[config.mk]
export PLATFORM = asap7
export DESIGN_NAME = spi_frame_feeder
export DESIGN_NICKNAME = d
export VERILOG_FILES = /design/src/rtl/spi_feeder_pkg.sv /design/src/rtl/spi_byte_fifo.sv /design/src/rtl/spi_frame_feeder.sv
export SDC_FILE = /design/constraint.sdc
export NUM_CORES = 1
export LEC_CHECK = 0
export BUFFER_PORTS_ARGS = -buffer_cell BUFx4_ASAP7_75t_R
export CAP_MARGIN = 10
export CORE_MARGIN = 1
export CORE_UTILIZATION = 38
export CORNER = TC
export CTS_BUF_LIST = BUFx8_ASAP7_75t_R BUFx16f_ASAP7_75t_R
export CTS_CLUSTER_DIAMETER = 30
export DETAILED_ROUTE_END_ITERATION = 10
export GPL_TIMING_DRIVEN = 1
export HOLD_SLACK_MARGIN = 2.0
export PLACE_DENSITY = 0.63
export SLEW_MARGIN = 20
export SYNTH_ARGS = -nofsm -noshare
export SYNTH_HDL_FRONTEND = slang
export SYNTH_SLANG_ARGS = --single-unit
export TNS_END_PERCENT = 30
[constraint.sdc]
# times in ps, capacitances in fF
create_clock -name clk_i -period 290 [get_ports clk_i]
set_clock_uncertainty 5 [all_clocks]
set_input_delay 29 -clock clk_i [delete_from_list [all_inputs] [get_ports clk_i]]
set_output_delay 29 -clock clk_i [all_outputs]
set_load 5 [all_outputs]
[src/rtl/spi_feeder_pkg.sv]
// Shared types and constants for the SPI frame feeder: device select
// encoding, FSM states and the latched frame request.
package spi_feeder_pkg;

    localparam int unsigned SIZE_W_DEFAULT = 13;
    localparam int unsigned NBYTES_W       = 10;
    localparam int unsigned BYTE_W         = 8;
    localparam int unsigned BIT_CNT_W      = 3;

    typedef enum logic [1:0] {
        DEV_FLASH = 2'd0,
        DEV_SHREG = 2'd1,
        DEV_MPU   = 2'd2,
        DEV_RSVD  = 2'd3
    } dev_sel_e;

    typedef enum logic [1:0] {
        ST_IDLE  = 2'd0,
        ST_WAIT  = 2'd1,
        ST_SHIFT = 2'd2
    } feeder_state_e;

    typedef struct packed {
        dev_sel_e              dev;
        logic [NBYTES_W-1:0]   nbytes;
        logic                  nrw;
    } frame_req_t;

endpackage

[src/rtl/spi_byte_fifo.sv]
// Byte FIFO with registered full/empty flags and a synchronous flush.
// DEPTH must be a power of two so the pointers wrap naturally.
module spi_byte_fifo #(
    parameter int unsigned DEPTH  = 4,
    parameter int unsigned DATA_W = 8
) (
    input  logic              clk_i,
    input  logic              rst_ni,
    input  logic              flush_i,
    input  logic              push_i,
    input  logic [DATA_W-1:0] data_i,
    input  logic              pop_i,
    output logic [DATA_W-1:0] head_c,
    output logic              full_o,
    output logic              empty_o
);

    localparam int unsigned AW = (DEPTH > 1) ? $clog2(DEPTH) : 1;
    localparam int unsigned CW = AW + 1;

    logic [DATA_W-1:0] mem [DEPTH];
    logic [AW-1:0]     wr_ptr_q;
    logic [AW-1:0]     rd_ptr_q;
    logic [CW-1:0]     count_q;
    logic [CW-1:0]     count_d;
    logic              push_ok;
    logic              pop_ok;

    assign push_ok = push_i && !full_o;
    assign pop_ok  = pop_i && !empty_o;
    assign head_c  = mem[rd_ptr_q];

    always_comb begin
        count_d = count_q;
        if (flush_i) begin
            count_d = '0;
        end else if (push_ok && !pop_ok) begin
            count_d = count_q + CW'(1);
        end else if (pop_ok && !push_ok) begin
            count_d = count_q - CW'(1);
        end
    end

    // A push coinciding with a flush is discarded along with the contents.
    always_ff @(posedge clk_i) begin
        if (push_ok && !flush_i) begin
            mem[wr_ptr_q] <= data_i;
        end
    end

    always_ff @(posedge clk_i or negedge rst_ni) begin
        if (!rst_ni) begin
            wr_ptr_q <= '0;
            rd_ptr_q <= '0;
            count_q  <= '0;
            full_o   <= 1'b0;
            empty_o  <= 1'b1;
        end else begin
            count_q <= count_d;
            full_o  <= (count_d == CW'(DEPTH));
            empty_o <= (count_d == '0);
            if (flush_i) begin
                wr_ptr_q <= '0;
                rd_ptr_q <= '0;
            end else begin
                if (push_ok) wr_ptr_q <= wr_ptr_q + AW'(1);
                if (pop_ok)  rd_ptr_q <= rd_ptr_q + AW'(1);
            end
        end
    end

endmodule

[src/rtl/spi_frame_feeder.sv]
// Feeds queued bytes MSB-first to an SPI master, framing them with a chip select.
// Optional SPI_FEEDER_ABORT_EN adds abort_i to cancel a frame and flush the FIFO.
module spi_frame_feeder
    import spi_feeder_pkg::*;
#(
    parameter int unsigned FIFO_DEPTH = 4,
    parameter int unsigned SIZE_W     = SIZE_W_DEFAULT
) (
    input  logic                clk_i,
    input  logic                rst_ni,
    input  logic                start_i,
    input  logic [1:0]          dev_sel_i,
    input  logic [NBYTES_W-1:0] nbytes_i,
    input  logic                nrw_i,
    input  logic [BYTE_W-1:0]   byte_i,
    input  logic                byte_valid_i,
    output logic                byte_ready_o,
    output logic                cs_flash_o,
    output logic                cs_shift_reg_o,
    output logic                cs_mpu_o,
    output logic [SIZE_W-1:0]   data_size_o,
    output logic                master_mode_nrw_o,
    output logic                mosi_o,
    output logic                busy_o,
    output logic                done_o,
    output logic                underrun_o
`ifdef SPI_FEEDER_ABORT_EN
    ,
    input  logic                abort_i
`endif
);

    feeder_state_e          state_q, state_d;
    frame_req_t             req_q, req_d;
    logic [NBYTES_W-1:0]    left_q, left_d;
    logic [BIT_CNT_W-1:0]   bit_cnt_q, bit_cnt_d;
    logic [BYTE_W-1:0]      shreg_q, shreg_d;
    logic                   mosi_d;
    logic                   done_d;
    logic                   underrun_d;
    logic                   pop_c;
    logic                   flush_c;
    logic [BYTE_W-1:0]      fifo_head_c;
    logic                   fifo_full;
    logic                   fifo_empty;

    spi_byte_fifo #(
        .DEPTH  (FIFO_DEPTH),
        .DATA_W (BYTE_W)
    ) u_fifo (
        .clk_i   (clk_i),
        .rst_ni  (rst_ni),
        .flush_i (flush_c),
        .push_i  (byte_valid_i),
        .data_i  (byte_i),
        .pop_i   (pop_c),
        .head_c  (fifo_head_c),
        .full_o  (fifo_full),
        .empty_o (fifo_empty)
    );

    assign byte_ready_o = !fifo_full;

    // Next-state and next-output logic; left_q counts bytes not yet popped.
    always_comb begin
        state_d    = state_q;
        req_d      = req_q;
        left_d     = left_q;
        bit_cnt_d  = bit_cnt_q;
        shreg_d    = shreg_q;
        mosi_d     = 1'b0;
        done_d     = 1'b0;
        underrun_d = 1'b0;
        pop_c      = 1'b0;
        flush_c    = 1'b0;

        unique case (state_q)
            ST_IDLE: begin
                if (start_i && (nbytes_i != '0) && (dev_sel_e'(dev_sel_i) != DEV_RSVD)) begin
                    req_d.dev    = dev_sel_e'(dev_sel_i);
                    req_d.nbytes = nbytes_i;
                    req_d.nrw    = nrw_i;
                    left_d       = nbytes_i;
                    state_d      = ST_WAIT;
                end
            end
            ST_WAIT: begin
                if (!fifo_empty) begin
                    pop_c     = 1'b1;
                    shreg_d   = fifo_head_c;
                    mosi_d    = fifo_head_c[BYTE_W-1];
                    left_d    = left_q - NBYTES_W'(1);
                    bit_cnt_d = '0;
                    state_d   = ST_SHIFT;
                end
            end
            ST_SHIFT: begin
                if (bit_cnt_q != BIT_CNT_W'(BYTE_W - 1)) begin
                    shreg_d   = {shreg_q[BYTE_W-2:0], 1'b0};
                    mosi_d    = shreg_q[BYTE_W-2];
                    bit_cnt_d = bit_cnt_q + BIT_CNT_W'(1);
                end else if (left_q == '0) begin
                    done_d  = 1'b1;
                    state_d = ST_IDLE;
                end else if (!fifo_empty) begin
                    // Back-to-back reload keeps the chip select continuous.
                    pop_c     = 1'b1;
                    shreg_d   = fifo_head_c;
                    mosi_d    = fifo_head_c[BYTE_W-1];
                    left_d    = left_q - NBYTES_W'(1);
                    bit_cnt_d = '0;
                end else begin
                    underrun_d = 1'b1;
                    state_d    = ST_IDLE;
                end
            end
            default: state_d = ST_IDLE;
        endcase

`ifdef SPI_FEEDER_ABORT_EN
        if (abort_i && (state_q != ST_IDLE)) begin
            state_d    = ST_IDLE;
            pop_c      = 1'b0;
            flush_c    = 1'b1;
            mosi_d     = 1'b0;
            done_d     = 1'b0;
            underrun_d = 1'b0;
        end
`endif
    end

    // State register; outputs are registered from the next-state values.
    always_ff @(posedge clk_i or negedge rst_ni) begin
        if (!rst_ni) begin
            state_q           <= ST_IDLE;
            req_q             <= '0;
            left_q            <= '0;
            bit_cnt_q         <= '0;
            shreg_q           <= '0;
            cs_flash_o        <= 1'b0;
            cs_shift_reg_o    <= 1'b0;
            cs_mpu_o          <= 1'b0;
            data_size_o       <= '0;
            master_mode_nrw_o <= 1'b0;
            mosi_o            <= 1'b0;
            busy_o            <= 1'b0;
            done_o            <= 1'b0;
            underrun_o        <= 1'b0;
        end else begin
            state_q           <= state_d;
            req_q             <= req_d;
            left_q            <= left_d;
            bit_cnt_q         <= bit_cnt_d;
            shreg_q           <= shreg_d;
            cs_flash_o        <= (state_d == ST_SHIFT) && (req_d.dev == DEV_FLASH);
            cs_shift_reg_o    <= (state_d == ST_SHIFT) && (req_d.dev == DEV_SHREG);
            cs_mpu_o          <= (state_d == ST_SHIFT) && (req_d.dev == DEV_MPU);
            data_size_o       <= (state_d == ST_SHIFT) ? SIZE_W'({req_d.nbytes, 3'b000}) : '0;
            master_mode_nrw_o <= (state_d == ST_SHIFT) && req_d.nrw;
            mosi_o            <= mosi_d;
            busy_o            <= (state_d != ST_IDLE);
            done_o            <= done_d;
            underrun_o        <= underrun_d;
        end
    end

endmodule

## Yosys cells after proc, flatten, opt, wreduce, memory -nomap -nowiden

Memory sizes are Yosys's and may differ from the RTL's.
Cells that the tools add are included.

- Flip-flop bits (word level): 66
- RAM bits: 32
- Output and inout port bits: 22
- Memories: 1

- Add/subtract/negate cells: 6
- Equality and inequality tests: 12
- Muxes and demuxes: 41
- Reductions and logical operators: 24

Memories:

| memory | words | width | read ports | clocked after Yosys merged registers in | write ports | RTL line | source |
|---|---|---|---|---|---|---|---|
| u_fifo.mem | 4 | 8 | 1 | 0 | 1 | spi_byte_fifo.sv:21 | `logic [DATA_W-1:0] mem [DEPTH];` |

Operators by type and width:

| cell | number |
|---|---|
| $mux 10 | 4 |
| $mux 13 | 3 |
| $pmux 10 s3 | 1 |
| $mux 8 | 3 |
| $pmux 8 s2 | 1 |
| $mux 1 | 15 |
| $mux 3 | 5 |
| $logic_and 1x1->1 | 10 |
| $logic_not 10->1 | 1 |
| $mux 2 | 5 |
| $reduce_bool 10->1 | 1 |
| $sub 10x1->10 const B | 1 |
| $ne 2x2->1 const B | 4 |
| $add 3x1->3 const B | 2 |
| $eq 2x2->1 const B | 3 |
| $ne 3x3->1 const B | 2 |
| $pmux 2 s3 | 1 |
| $pmux 3 s2 | 1 |
| $add 2x1->2 const B | 2 |
| $eq 2x1->1 const B | 2 |
| $logic_not 1->1 | 4 |
| $logic_not 2->1 | 2 |
| $pmux 1 s2 | 2 |
| $reduce_and 4->1 | 1 |
| 6 further kinds | 7 |

## Longest topological paths before layout

Gate-level depths: netlist (run 1).

- Word-level depth: 9
- Mapped depth: 9
- Depth with buffers taken out: 7

## Cells and area by module

Synthesis (run 1) repeated with hierarchy kept, for this count alone.

- Cell total of the unflattened synthesis: 494
- Area total of the unflattened synthesis: 70.276 µm²

By module, submodules not included:

| module | instances | cells each | area an instance (µm²) |
|---|---|---|---|
| spi_frame_feeder | 1 | 271 | 40.562 |
| spi_byte_fifo | 1 | 223 | 29.714 |

## Least setup slack after synthesis (run 1)

No wires, ideal clock.

- Path type: register -> register
- Start point: reg left_q[0]
- End point: reg shreg_q[5]
- Setup time: 26.6 ps
- Arrival time: 279.3 ps
- Path slack: -20.9 ps
- Cell stages (with the launch flop): 10
- Path buffers: 2
- Cells stage by stage: DFFASRHQNx1 > BUFx6f > AND4x2 > NAND3x1 > AND3x2 > NOR3x2 > INVx4 > BUFx6f > OA211x2 > AOI21x1

- Word-level cells in the longest chain between the ends: 3

RTL lines:

| what | RTL line | source |
|---|---|---|
| from (decl) | spi_frame_feeder.sv:35 | `logic [NBYTES_W-1:0] left_q, left_d;` |
| from (signal assigned) | spi_frame_feeder.sv:152 | `left_q <= left_d;` |
| $logic_not 10->1 | spi_frame_feeder.sv:102 | `end else if (left_q == '0) begin` |
| $ne 3x3->1 (no line) | - |  |
| $reduce_and 2->1 (no line) | - |  |
| to (signal assigned) | spi_frame_feeder.sv:154 | `shreg_q <= shreg_d;` |
| to (decl) | spi_frame_feeder.sv:37 | `logic [BYTE_W-1:0] shreg_q, shreg_d;` |

Every way passes these cells.
A chain may end at the register's enable or synchronous reset.

## Worst setup path after layout (run 1)

- Start point: reg bit_cnt_q[0]
- End point: reg u_fifo.count_q[0]

- Word-level cells in the longest chain between the ends: 7
- Elaborated cells between the ends (all ways): 9
- Classes of those cells: eq/ne: 1; mux: 4; reduce/logical: 4

RTL lines:

| what | RTL line | source |
|---|---|---|
| from (decl) | spi_frame_feeder.sv:36 | `logic [BIT_CNT_W-1:0] bit_cnt_q, bit_cnt_d;` |
| from (signal assigned) | spi_frame_feeder.sv:153 | `bit_cnt_q <= bit_cnt_d;` |
| $ne 3x3->1 * | spi_frame_feeder.sv:98 | `if (bit_cnt_q != BIT_CNT_W'(BYTE_W - 1)) begin` |
| $mux 1 * | spi_frame_feeder.sv:98 |  |
| $pmux 1 s2 * | spi_frame_feeder.sv:77 | `unique case (state_q)` |
| $logic_and 1x1->1 * | spi_byte_fifo.sv:30 | `assign pop_ok = pop_i && !empty_o;` |
| $logic_and 1x1->1 or $logic_not 1->1 (tied branches) | spi_byte_fifo.sv:39, spi_byte_fifo.sv:37 |  |
| $mux 3 or $logic_and 1x1->1 (tied branches) | spi_byte_fifo.sv:39, spi_byte_fifo.sv:37 |  |
| $mux 3 * | spi_byte_fifo.sv:37 | `end else if (push_ok && !pop_ok) begin` |
| via u_fifo.count_d[0] | spi_byte_fifo.sv:25 | `logic [CW-1:0] count_d;` |
| to (signal assigned) | spi_byte_fifo.sv:59 | `count_q <= count_d;` |
| to (decl) | spi_byte_fifo.sv:24 | `logic [CW-1:0] count_q;` |

Mark *: on every way through the listed nets, which the timed path passes. The rest lies on a longest branch.

==> flow_metrics.tcl, run 1 <==
set metrics [dict create \
    status "finished clean" \
    min_path_type "input pin to flop" \
    slew_violations 0 \
    final_cell_mix "DFFASRHQNx1 (62), TIEHIx1 (62), INVx1 (58), AO21x1 (53), BUFx4 (43)" \
    slew_headroom_pct 61.1 \
    syn-cell-area_um2 66.1 \
    start_util_pct 38.9 \
    antenna_left 0 \
    synth_top_cell_area_share_pct 35.5 \
    dp_hpwl_um 870 \
    placed_area_um2 77.6 \
    max_freq_ghz 3.46 \
    core_area_um2 170 \
    yosysUniqueCellTypes 44 \
    path_clk_slew_ps 19 \
    remaining_drc_errors 0 \
    ys_seq_elements 94 \
    cp_max_fo 5 \
    initialDrtViolationCount 129 \
    fin_total_pwr_mw 2.09 \
    finalHoldViolations 0 \
    min_period_over_period_pct 99.6 \
    yosysTopAreaCell "DFFASRHQNx1" \
    grtUsageTotal_pct 6.65 \
    cp-start-kind "flop" \
    worstSkewPairLatency_ps 55 \
    n_antenna_cell 0 \
    wl_mm 1.19 \
    dieArea_um2 231 \
    ys_seq_area_share_pct 49.6 \
    clock_sinks 94 \
    first_pass_iters 4 \
    die_h_um 15.2 \
    nNetsFinal 649 \
    numCtsBuffers 9 \
    wl_per_cell_um 1.64 \
    synthCells 463 \
    pin_count 47 \
    io_buffers 43 \
    rsz0062_at_grt "true" \
    grt_max_degree 48 \
    power_density_nw_per_um2 25300 \
    cts_tree "done" \
    endpoint_kind "flop" \
    vias 4542 \
    clk_root_buffer_cell "BUFx8" \
    grt_pass1_wl_mm 2.00 \
    syn_to_final_growth_pct 25.1 \
    via_per_inst 6.26 \
    grt_util_m3_pct 13.4 \
    die_w_um 15.2 \
    grt_use_m4_pct 2.20 \
    finalSetupViolCount 0 \
    p_leak_nw 64.6 \
    synthTopCellsByArea "DFFASRHQNx1 (36%), DFFHQNx1 (14%), AO21x1 (7.0%)" \
    synth_flop_cell "DFFASRHQNx1" \
    crit_arrival_ps 320 \
    drive_gt1_share_pct 35.9 \
    tightest_slew_ps 125 \
    cts.path.max_buffers 2 \
    yosys_warnings 1 \
    m2_usage_pct 15.0 \
    setup_tns_ps 0 \
    h-tree-depth 3 \
    stdcell_area_um2 82.7 \
    crit_type "flop to flop" \
    postSynthAreaPerCell_um2 0.143 \
    crit_required_ps 321 \
    grt_overflow 0 \
    num_rows 48 \
    gp_congestion 0.544 \
    period_minus_slack_ps 289 \
    async_reset_ff_share_pct 66.0 \
    irDropWorstVdd_mv 5.15 \
    maxCapViolations 0 \
    busiest_layer "M2" \
    grt_pass1_vias 4362 \
]
## cell type report
cell class	count	area, µm²
Fill cell	833	87.3
Sequential cell	94	32.8
Multi-Input combinational cell	286	28.7
Timing Repair Buffer	108	10.1
Tie cell	65	2.84
Tap cell	96	2.80
Inverter	60	2.71
Clock buffer	11	2.22
Clock inverter	5	0.554
## cell usage after synthesis, drive strengths merged, types with 2 or more instances
| library cell | count |
|---|---|
| DFFASRHQN | 62 |
| AOI21 | 8 |
| OR4 | 4 |
| AOI22 | 2 |
| NOR3 | 2 |
| INV | 60 |
| XNOR2 | 5 |
| AND2 | 27 |
| OA21 | 26 |
| AO32 | 5 |
| AO22 | 7 |
| AND4 | 7 |
| OR3 | 10 |
| OA211 | 15 |
| OR2 | 11 |
| AO21 | 53 |
| NAND2 | 34 |
| BUF | 21 |
| XOR2 | 3 |
| OA22 | 2 |
| AND3 | 18 |
| DFFHQN | 32 |
| NOR2 | 32 |
| OAI21 | 9 |
## worst max-delay path, stage by stage (launching register included)
cell,delay (ps)
DFFASRHQNx1,62
OR3x1,36
OR3x1,35
AOI221x1,41
XOR2x2,40
BUFx3,20
XOR2x2,31
## final timing paths
kind | start | to | slack, ps | depth (start not counted)
worst max-delay path | bit_cnt_q[0] | u_fifo.count_q[0] | 1 | 6
worst max register to register | bit_cnt_q[0] | u_fifo.count_q[0] | 1 | 6
worst min-delay path | byte_i[3] | u_fifo.mem[1][3] | 15 | 3
min in group asynchronous | rst_ni | req_q[2] | 16 | 3
worst min register to register | shreg_q[6] | shreg_q[6] | 52 | 1
max in group asynchronous | rst_ni | master_mode_nrw_o | 168 | 4
## power by group
group	total (mW)	leakage, nW	internal, mW	switching (mW)
Sequential	0.771	18.3	0.652	0.118
Combinational	1.03	42.7	0.559	0.467
Clock	0.295	3.52	0.159	0.136
## through the flow
step	std cells	utilization, %	hold WS, ps	setup slack (ps)
2_1_floorplan	526	-	-2.67	-18.4
3_3_place_gp	679	45.6	50.1	-2.62
3_5_place_dp	679	45.6	51.5	-6.92
4_1_cts	722	48.5	2.07	-1.70
5_1_grt	725	48.7	12.2	-9.49
6_report	725	48.7	14.7	1.28
## kinds of logic (layout without fill, tap and decap cells)
group / after synthesis / count (layout) / synth area share, %
DFF: 94 / 94 / 49.6
AOI/OAI and AO/OA: 131 / 131 / 20.9
xor gates and xnor gates: 8 / 8 / 1.96
and+or+nand+nor: 147 / 147 / 20.5
other: 2 / 65 / 0.132
buffers and inverters: 81 / 184 / 6.85
## sequential cells by signal (all words and copies together) (netlist names), 2 cells and up
| register | flops |
|---|---|
| u_fifo.mem | 32 |
| left_q | 10 |
| u_fifo.wr_ptr_q | 2 |
| u_fifo.count_q | 3 |
| req_q | 13 |
| bit_cnt_q | 3 |
| state_q | 2 |
| data_size_o | 10 |
| shreg_q | 7 |
| u_fifo.rd_ptr_q | 2 |
## layer usage
layer  routed length (µm)  vias to the layer above
M2                    477                     2527
M3                    585                      197
M4                     99                       25
M6                      0                        0
M7                      0                        -
M1                      -                     1793
M5                     27                        0
## repair_timing
action,in CTS,in global routing
endpoints found under the setup margin,13,9
resized for setup,1,3
setup buffers,8,1
hold endpoints to repair,86,2
pin swaps,6,13
hold buffers,19,2
Note: power is estimated with default switching activity, not from simulation.
==> inputs of run 2 (changes only) <==
--- a/config.mk
+++ b/config.mk
@@ -8,14 +8,14 @@
 export BUFFER_PORTS_ARGS = -buffer_cell BUFx4_ASAP7_75t_R
 export CAP_MARGIN = 10
 export CORE_MARGIN = 1
-export CORE_UTILIZATION = 38
+export CORE_UTILIZATION = 30
 export CORNER = TC
 export CTS_BUF_LIST = BUFx8_ASAP7_75t_R BUFx16f_ASAP7_75t_R
 export CTS_CLUSTER_DIAMETER = 30
 export DETAILED_ROUTE_END_ITERATION = 10
 export GPL_TIMING_DRIVEN = 1
 export HOLD_SLACK_MARGIN = 2.0
-export PLACE_DENSITY = 0.63
+export PLACE_DENSITY = 0.54
 export SLEW_MARGIN = 20
 export SYNTH_ARGS = -nofsm -noshare
 export SYNTH_HDL_FRONTEND = slang
==> flow_metrics.tcl, run 2 (synthesis gave the netlist of run 1 again) <==
set metrics [dict create \
    m4_wirelength_um 91 \
    core_area_um2 216 \
    violations "negative setup slack" \
    endpoint_kind "flop" \
    antenna_left 0 \
    setup_tns_ps -18.2 \
    num_rows 54 \
    p_leak_nw 63.3 \
    gp_congestion 0.529 \
    cp-start-kind "flop" \
    numCtsBuffers 9 \
    top_layer "M5" \
    grt_max_degree 54 \
    slowest_stage "DFFASRHQNx1" \
    first_pass_iters 3 \
    final-seq-area_um2 32.8 \
    min_period_over_period_pct 102 \
    p_sw_share_pct 36.1 \
    cpPeakStageDelay_ps 69 \
    multiInputGateArea_um2 28.8 \
    pin_count 47 \
    max_freq_ghz 3.38 \
    min_path_type "input pin to asynchronous set/reset pin" \
    power_density_nw_per_um2 25000 \
    wl_m2_um 534 \
    intPower_mw 1.33 \
    cts.path.max_buffers 2 \
    num-fill-cells 1038 \
    clk_root_buffer_cell "BUFx8" \
    slew_headroom_pct 56.0 \
    grt_pass1_vias 4204 \
    fin_total_pwr_mw 2.08 \
    top_regs "u_fifo.mem x32, req_q x13" \
    power.switching_mw 0.749 \
    period_minus_slack_ps 296 \
    p_clk_share_pct 14.0 \
    dp_hpwl_um 897 \
    wl_mm 1.25 \
    drive_gt1_share_pct 35.9 \
    wl_per_cell_um 1.72 \
    placed_area_um2 77.6 \
    n_antenna_cell 0 \
    path_clk_slew_ps 21 \
    seq_power_share_pct 37.0 \
    h-tree-depth 3 \
    r2r_slack_ps -6 \
    status "finished with violations" \
    remaining_drc_errors 0 \
    maxCapViolations 0 \
    cp_max_fo 5 \
    regMostFlops "u_fifo.mem" \
    crit_type "flop to flop" \
    final_cell_mix "DFFASRHQNx1 (62), TIEHIx1 (62), INVx1 (55), AO21x1 (53), BUFx4 (43)" \
    path_buf_inv 1 \
    crit_arrival_ps 330 \
    rsz0062_at_grt "true" \
    cts_tree "done" \
    initialDrtViolationCount 114 \
    die_h_um 16.8 \
    worstSkewPairLatency_ps 58 \
    clock_sinks 94 \
    irDropWorstVdd_mv 5.04 \
    grt_pass1_wl_mm 2.03 \
    slew_violations 0 \
    fin_ws_ps -5.92 \
    wl_m3_um 598 \
    start_util_pct 30.7 \
    p_comb_share_pct 49.0 \
    stdcell_area_um2 82.9 \
    vias 4455 \
    hold_slack_ps 6.05 \
    via_per_inst 6.11 \
    die_w_um 16.8 \
    crit_required_ps 324 \
    nNetsFinal 641 \
    worst_path_dominant_cell_family "XOR/XNOR gates" \
    utilization_pct 38.4 \
    grt_overflow 0 \
    finalSetupViolCount 4 \
    syn_to_final_growth_pct 25.4 \
    tightest_slew_ps 141 \
    largest_register_ffs 32 \
    crit_path_cell_trace "AND4x2 -> AND2x4 -> AOI221x1 -> XOR2x2 -> BUFx3 -> XOR2x2" \
    finalHoldViolations 0 \
    dieArea_um2 284 \
    crit_top_cell "XOR2x2" \
    grtUsageTotal_pct 5.47 \
    io_buffers 43 \
]
[run 2: cell types whose count changed in the layout (fill, tap and decap cells not counted)]
cell	previous run	this run
INVx6	0	2
INVx3	2	0
AO22x2	3	4
NAND2x2	0	1
NAND2x1	34	33
BUFx2	21	20
CKINVDCx8	0	2
BUFx16f	2	0
CKINVDCx6p67	0	1
INVx1	58	55
INVx2	3	4
INVx5	0	1
BUFx3	39	32
AO22x1	4	3
[run 2: metal layers]
layer	track usage (%)	vias up
M4	1.70	28
M3	10.6	174
M2	12.8	2477
M5	1.55	0
M1	-	1776
M7	0	-
M6	0	0
[run 2: power by group through the flow]
stage               registers (mW)  clock network, mW  logic [mW]
floorplan                    0.774                  0       0.820
global placement             0.782                  0       0.984
detailed placement           0.784                  0       0.991
CTS                          0.771              0.297        1.01
global route                 0.780              0.308        1.07
finish                       0.769              0.291        1.02
[run 2: worst paths after layout]
check | cells after the start | to | from
min in group clk_i | 3 | u_fifo.mem[1][3] | byte_i[3]
max in group asynchronous | 3 | req_q[10] | rst_ni
max reg2reg | 6 | u_fifo.count_q[0] | left_q[1]
max | 6 | u_fifo.count_q[0] | left_q[1]
min reg2reg | 1 | shreg_q[3] | shreg_q[3]
min | 2 | data_size_o[6] | rst_ni
[run 2: cell type report]
type                            count  share of cell area, %
Clock buffer                        9                   1.90
Clock inverter                      7                   1.99
Inverter                           60                   3.29
Multi-Input combinational cell    286                   34.7
Sequential cell                    94                   39.6
Tap cell                          108                   3.80
Tie cell                           65                   3.43
Timing Repair Buffer              100                   11.3
[run 2: through the flow]
step                      setup WS (ps)  std cells
after floorplan                   -18.4        526
after global placement            -5.62        687
after detailed placement          -10.6        687
after CTS                         -11.6        726
after global routing              -13.3        729
final                             -5.92        729
[run 2: timing repair]
item | 4_1_cts | 5_1_grt
endpoints found under the hold margin | 93 | 0
setup buffers | 3 | 3
resized for setup | 1 | 5
hold buffers | 20 | 0
cloned | 0 | 0
pin swaps | 4 | 12
endpoints found under the setup margin | 5 | 13
[run 2: worst register-to-register path, stage delays in order (launching register included)]
cell,delay (ps)
DFFASRHQNx1,69
AND4x2,48
AND2x4,22
AOI221x1,36
XOR2x2,48
BUFx3,20
XOR2x2,32
